$ cat src/rtl/contador_ctrl.sv
// Run controller for the 4-digit BCD counter chain.
// Turns start/stop/clear button edges into an IDLE/RUN/PAUSE/DONE sequence.
// A prescaler divides the clock into one-cycle count-enable pulses for digit 0.
// A clear request produces a one-cycle counter clear.
// Counting halts once the counter reaches the BCD target.
module contador_ctrl #(
  parameter int unsigned DIV_CNT = 50000000,
  parameter int unsigned DIV_W   = 26
) (
  input  logic        clk_ctrl,
  input  logic        rstn_ctrl,
  input  logic        start_btn,
  input  logic        stop_btn,
  input  logic        clear_btn,
  input  logic [15:0] target_bcd,
  input  logic [15:0] qdata_in,
  output logic        ena0_out,
  output logic        rst_cnt,
  output logic [1:0]  state_out,
  output logic        done
);

  typedef enum logic [1:0] {
    S_IDLE  = 2'b00,
    S_RUN   = 2'b01,
    S_PAUSE = 2'b10,
    S_DONE  = 2'b11
  } state_e;

  localparam logic [DIV_W-1:0] PRESC_LAST = DIV_W'(DIV_CNT - 1);

  state_e             state_q, state_d;
  logic [DIV_W-1:0]   presc_q, presc_d;
  logic               start_prev_q, stop_prev_q, clear_prev_q;
  logic               start_edge, stop_edge, clear_edge;
  logic               ena0_q, ena0_d;
  logic               rst_cnt_q, rst_cnt_d;
  logic               done_q, done_d;
  logic               target_hit;
  logic               presc_wrap;

  assign start_edge = start_btn & ~start_prev_q;
  assign stop_edge  = stop_btn  & ~stop_prev_q;
  assign clear_edge = clear_btn & ~clear_prev_q;

  // A target digit above 9 can never equal a BCD count, so such targets free-run.
  assign target_hit = (qdata_in == target_bcd);
  assign presc_wrap = (presc_q == PRESC_LAST);

  // Button history; preset high so a button held through reset gives no edge.
  always_ff @(posedge clk_ctrl or negedge rstn_ctrl) begin
    if (!rstn_ctrl) begin
      start_prev_q <= 1'b1;
      stop_prev_q  <= 1'b1;
      clear_prev_q <= 1'b1;
    end else begin
      start_prev_q <= start_btn;
      stop_prev_q  <= stop_btn;
      clear_prev_q <= clear_btn;
    end
  end

  // State, prescaler and registered outputs.
  always_ff @(posedge clk_ctrl or negedge rstn_ctrl) begin
    if (!rstn_ctrl) begin
      state_q   <= S_IDLE;
      presc_q   <= '0;
      ena0_q    <= 1'b0;
      rst_cnt_q <= 1'b0;
      done_q    <= 1'b0;
    end else begin
      state_q   <= state_d;
      presc_q   <= presc_d;
      ena0_q    <= ena0_d;
      rst_cnt_q <= rst_cnt_d;
      done_q    <= done_d;
    end
  end

  // Next state and prescaler; clear beats stop beats start.
  always_comb begin
    state_d = state_q;
    presc_d = presc_q;
    if (clear_edge) begin
      state_d = S_IDLE;
      presc_d = '0;
    end else begin
      case (state_q)
        S_IDLE: begin
          if (start_edge) begin
            state_d = S_RUN;
            presc_d = '0;
          end
        end
        S_RUN: begin
          // Stop freezes the prescaler so resuming keeps the pulse spacing.
          if (stop_edge) begin
            state_d = S_PAUSE;
          end else if (target_hit) begin
            state_d = S_DONE;
          end else if (presc_wrap) begin
            presc_d = '0;
          end else begin
            presc_d = presc_q + DIV_W'(1);
          end
        end
        S_PAUSE: begin
          if (start_edge) begin
            state_d = S_RUN;
          end
        end
        S_DONE: begin
          state_d = S_DONE;
        end
        default: begin
          state_d = S_IDLE;
          presc_d = '0;
        end
      endcase
    end
  end

  // Output next values.
  // The pulse fires only on an undisturbed RUN wrap, so it never overlaps the clear.
  always_comb begin
    ena0_d    = (state_q == S_RUN) && presc_wrap && !clear_edge && !stop_edge && !target_hit;
    rst_cnt_d = clear_edge;
    done_d    = (state_d == S_DONE);
  end

  assign ena0_out  = ena0_q;
  assign rst_cnt   = rst_cnt_q;
  assign state_out = state_q;
  assign done      = done_q;

endmodule

$ cat config.mk
export PLATFORM = asap7
export DESIGN_NAME = contador_ctrl
export DESIGN_NICKNAME = d
export VERILOG_FILES = /design/src/rtl/contador_ctrl.sv
export SDC_FILE = /design/constraint.sdc
export NUM_CORES = 1
export LEC_CHECK = 0
export BUFFER_PORTS_ARGS = -buffer_cell BUFx2_ASAP7_75t_R
export CAP_MARGIN = 20
export CORE_MARGIN = 0.5
export CORE_UTILIZATION = 40
export CORNER = TC
export DETAILED_ROUTE_END_ITERATION = 8
export GPL_ROUTABILITY_DRIVEN = 0
export PLACE_DENSITY = 0.59
export SYNTH_ARGS = -nofsm -noshare
export SYNTH_HDL_FRONTEND = slang
export SYNTH_SLANG_ARGS = --single-unit
$ cat constraint.sdc
# times in ps, capacitances in fF
create_clock -name clk_ctrl -period 630 [get_ports clk_ctrl]
set_input_delay 189 -clock clk_ctrl [delete_from_list [all_inputs] [get_ports clk_ctrl]]
set_output_delay 189 -clock clk_ctrl [all_outputs]
set_load 0.5 [all_outputs]
Yosys cells after proc, flatten, opt, wreduce, memory -nomap -nowiden

Cells that the tools add are included.

$add $sub $neg: 1
Equality and inequality tests: 9
Muxes and demuxes: 11
Bitwise logic cells: 6
Reduce and logical (&&, ||, !) cells: 11

Operators by type and width:

| cell                                           | number |
|---|---|
| two-way mux 26 bit                             | 5 |
| case mux 26 bit (2 select lines)               | 1 |
| adder 26 x 1 -> 26 bit (second input constant) | 1 |
| == test 26 bit (second input constant)         | 1 |
| == test 16 bit                                 | 1 |
| != test 3 bit (second input constant)          | 3 |
| two-way mux 2 bit                              | 4 |
| == test 2 bit (second input constant)          | 3 |
| case mux 2 bit (3 select lines)                | 1 |
| logical AND 1 bit                              | 4 |
| AND reduction 4 bit                            | 1 |
| bitwise AND 1 bit                              | 3 |
| zero test 1 bit                                | 3 |
| inverter 1 bit                                 | 3 |
| nonzero test 3 bit                             | 1 |
| == test 2 x 1 -> 1 bit (second input constant) | 1 |
| zero test 2 bit                                | 1 |
| OR reduction 2 bit                             | 1 |

Register bits: 34
Input bits: 37
Output and inout bits: 5
Logic and storage cells: 46

Logic depth before layout (Yosys ltp)

Depth in word-level cells: 6
Depth in mapped cells: 8
Depth with buffers taken out: 6

Worst setup path after synthesis

Ideal clock, no wire load.

Kind: input -> register
Start: input target_bcd[7]
End: register presc_q[2]
Library setup time: 28.4 ps
Arrival time: 406.0 ps
Required time: 601.6 ps
Path slack: 195.7 ps
Stages: 8
Path buffers: 2
Path through: XOR2x2 > OR4x1 > OR2x2 > OA31x2 > BUFx2 > BUFx2 > OA21x2 > OAI22x1

Longest elaborated chain between the ends: 3

RTL lines:

| item                          | line | text |
|---|---|---|
| from (decl)                   | 15   | `input logic [15:0] target_bcd,` |
| == test 16 bit                | 47   | `assign target_hit = (qdata_in == target_bcd);` |
| != test 3 bit (no line)       | --   |  |
| AND reduction 4 bit (no line) | --   |  |
| to (signal assigned)          | 73   | `presc_q <= presc_d;` |
| to (decl)                     | 33   | `logic [DIV_W-1:0] presc_q, presc_d;` |

No other way between the ends.
A chain may end at the register's enable or synchronous reset.

Worst setup path after layout

Start: input clear_btn
End: register presc_q[18]

Longest elaborated chain between the ends: 3
Elaborated cells on any way between the ends: 7
Classes of those cells: 3 x eq/ne; 1 x mux; 1 x bitwise; 2 x reduce/logical

RTL lines:

| item                                                          | line | text |
|---|---|---|
| from (decl)                                                   | 14   | `input logic clear_btn,` |
| bitwise AND 1 bit (*)                                         | 44   | `assign clear_edge = clear_btn & ~clear_prev_q;` |
| via clear_edge                                                | 35   | `logic start_edge, stop_edge, clear_edge;` |
| != test 3 bit (no line) or nonzero test 3 bit (tied branches) | --   |  |
| AND reduction 4 bit (no line)                                 | --   |  |

The timed path passes the listed nets; every way through them passes the cells marked *.

==> impl_metrics.yaml <==
yosys:
  yosysWarnings: 1
  syn_inst: 244
  avgSynthCellArea_um2: 0.134
  synthFlopType: "DFFASRHQNx1"
  ys_seq_elements: 34
  yosys-top-cells-area: "DFFASRHQNx1, XOR2x2, AO21x1"
  yosysMostFrequentCell: "INVx1"
  synth_cell_types: 32
  yosysSeqAreaShare: 0.395
  yosysTopAreaCell: "DFFASRHQNx1"
  netlist_area_um2: 32.6
  synth_top_area_frac: 0.395
  synthTopCellsByCount: "INVx1, DFFASRHQNx1, AO21x1"
  async_flop_share: 1.00
global_routing:
  grt_use_total: 0.0784
  overflow: 0
  grt_pass1_vias: 2353
  grt_start_max_net_pins: 35
  grt_first_pass_wirelength_mm: 1.02
sta:
  tightest_slew_ps: 165
  setup_viol: 0
  maxSlewHeadroom: 0.484
  hold_viol_final: 0
  fin_skew_ps: 5.66
  rsz0062_at_grt: "false"
  min_period_over_period: 0.659
  drv_slew: 0
  clock.fmax_mhz: 2410
  finalSetupTns_ps: 0
  fin_crit_ps: 415
placed_design:
  io_buffers: 41
  placed_area_um2: 38.4
  hpwlAfterDp_um: 447
floorplan:
  pin_count: 42
  die_area_um2: 101
  start_util: 0.409
  core_um2: 79.9
  fp.dieW_um: 10.0
  rows: 33
  die_y_um: 10.0
detailed_routing:
  ant_nets: 0
  viasPerCell: 6.56
  routed_wl_um: 610
  num_vias: 2518
  dr.pass1.iters: 2
  drc: 0
  drt_iter0_markers: 126
  post_drt_wl_per_cell_um: 1.59
clock_tree:
  clkLatencyLatePin_ps: 52
  clock_sinks: 34
  numCtsBuffers: 5
  cts.path.max_buffers: 2
  cts_tree: "built"
  clkTransAtPathRegs_ps: 33
  post-cts-setup-buffer-count: 0
  root_buffer: "BUFx2"
  htreeDepth: 2
  cts_hold_buffers: 0
  ctsResizeCount: 0
pwr:
  p_leak_nw: 25.8
  ir_worst_vdd_mv: 0.694
  switching_share: 0.352
  pwr-share-seq: 0.344
  p_int_mw: 0.0778
  power_frac_clock: 0.357
  power_switching_mw: 0.0424
  p_per_area_mw_per_mm2: 3070
  p_comb_frac: 0.299
flow_run:
  drv_cap: 0
cells_and_area:
  fin_area_um2: 39.2
  final_layout_size_suffix_gt1_frac: 0.286
  utilization: 0.491
  nNetsFinal: 355
  syn_to_final_growth_pct: 20.1
  n_antenna_cell: 0
worst_hold_path:
  min_path_type: "flop to flop"
run_status:
  status: "finished, final reports clean"
worst_setup_path:
  endpoint_kind: "flop"
  criticalPathCategory: "input pin to flop"
  cp-start-kind: "input pin"
  required_ps: 663
  arrival_ps: 449
  reg2reg_slack_ps: 222
  critPathMaxFanout: 16
layer usage:
layer | global-route usage | vias to the layer above | wire [um]
M1 | - | 975 | -
M2 | 0.184 | 1365 | 244
M3 | 0.153 | 146 | 296
M4 | 0.0245 | 32 | 53
M5 | 0.0225 | 0 | 15
M6 | 0 | 0 | 0
M7 | 0 | - | 0
worst max-delay path: stages:
cell     delay [ps]
BUFx2            19
AND2x2           26
OR3x1            48
AOI21x1          51
BUFx3            47
AND5x1           46
AO21x1           17
kinds of logic (layout without fill, tap and decap cells):
group	after synthesis	in the layout	synth area share
XOR/XNOR	17	17	0.0836
other	1	34	0.00134
AND/OR/NAND/NOR	85	85	0.252
flip-flops	34	34	0.395
buffers and inverters	49	90	0.0751
AO/OA/AOI/OAI	58	58	0.193
stage by stage:
step	std cells	power [mW]	hold WS [ps]	setup slack [ps]
6_report	384	0.120	65.0	215
3_5_place_dp	377	0.0788	66.2	163
2_1_floorplan	277	0.0704	62.7	196
5_1_grt	384	0.125	66.4	209
4_1_cts	384	0.121	64.3	217
3_3_place_gp	377	0.0786	66.1	164
cells in the final DEF (no fill, tap or decap), drive strengths merged:
master,synthesis,routed
OR2,8,8
AND5,4,4
OA31,1,1
AOI21,1,1
AO22,7,7
INV,41,41
OA21,1,1
NOR3,1,1
DFFASRHQN,34,34
OR3,13,13
OA211,3,3
AND3,7,7
NOR2,12,12
OAI21,4,4
AO21,28,28
XNOR2,1,1
XOR2,16,16
NAND2,5,5
TIEHI,1,34
AND2,10,10
AO32,8,8
AND4,9,9
BUF,8,49
OR4,10,10
OAI22,1,1
AO221,4,4
NAND3,1,1
OR5,5,5
power groups by stage:
stage | logic (mW) | registers (mW) | clock network (mW)
after floorplan | 0.0280 | 0.0425 | 0
after global placement | 0.0359 | 0.0427 | 0
after detailed placement | 0.0361 | 0.0427 | 0
after CTS | 0.0362 | 0.0413 | 0.0438
after global routing | 0.0380 | 0.0415 | 0.0453
final | 0.0359 | 0.0413 | 0.0429
sequential cells by signal, summed over array words and instances (netlist names):
name,cells
rst_cnt,1
presc_q,26
state_out,2
clear_prev_q,1
ena0_out,1
done,1
stop_prev_q,1
start_prev_q,1
path summary, 6_finish.rpt:
path | startpoint | to | cells after the start
worst max-delay path | clear_btn | presc_q[18] | 7
worst min-delay path | presc_q[2] | presc_q[2] | 1
worst max register to register | presc_q[0] | presc_q[24] | 6
worst min register to register | presc_q[2] | presc_q[2] | 1
max in group asynchronous | rstn_ctrl | stop_prev_q | 1
min in group asynchronous | rstn_ctrl | presc_q[11] | 1
area by class of cell:
class,instances,area [um^2]
Fill cell,435,40.7
Multi-Input combinational cell,160,17.2
Sequential cell,34,12.9
Timing Repair Buffer,42,3.08
Tap cell,66,1.92
Inverter,41,1.79
Tie cell,34,1.49
Clock buffer,7,0.773
(Power assumes the default switching activity.)
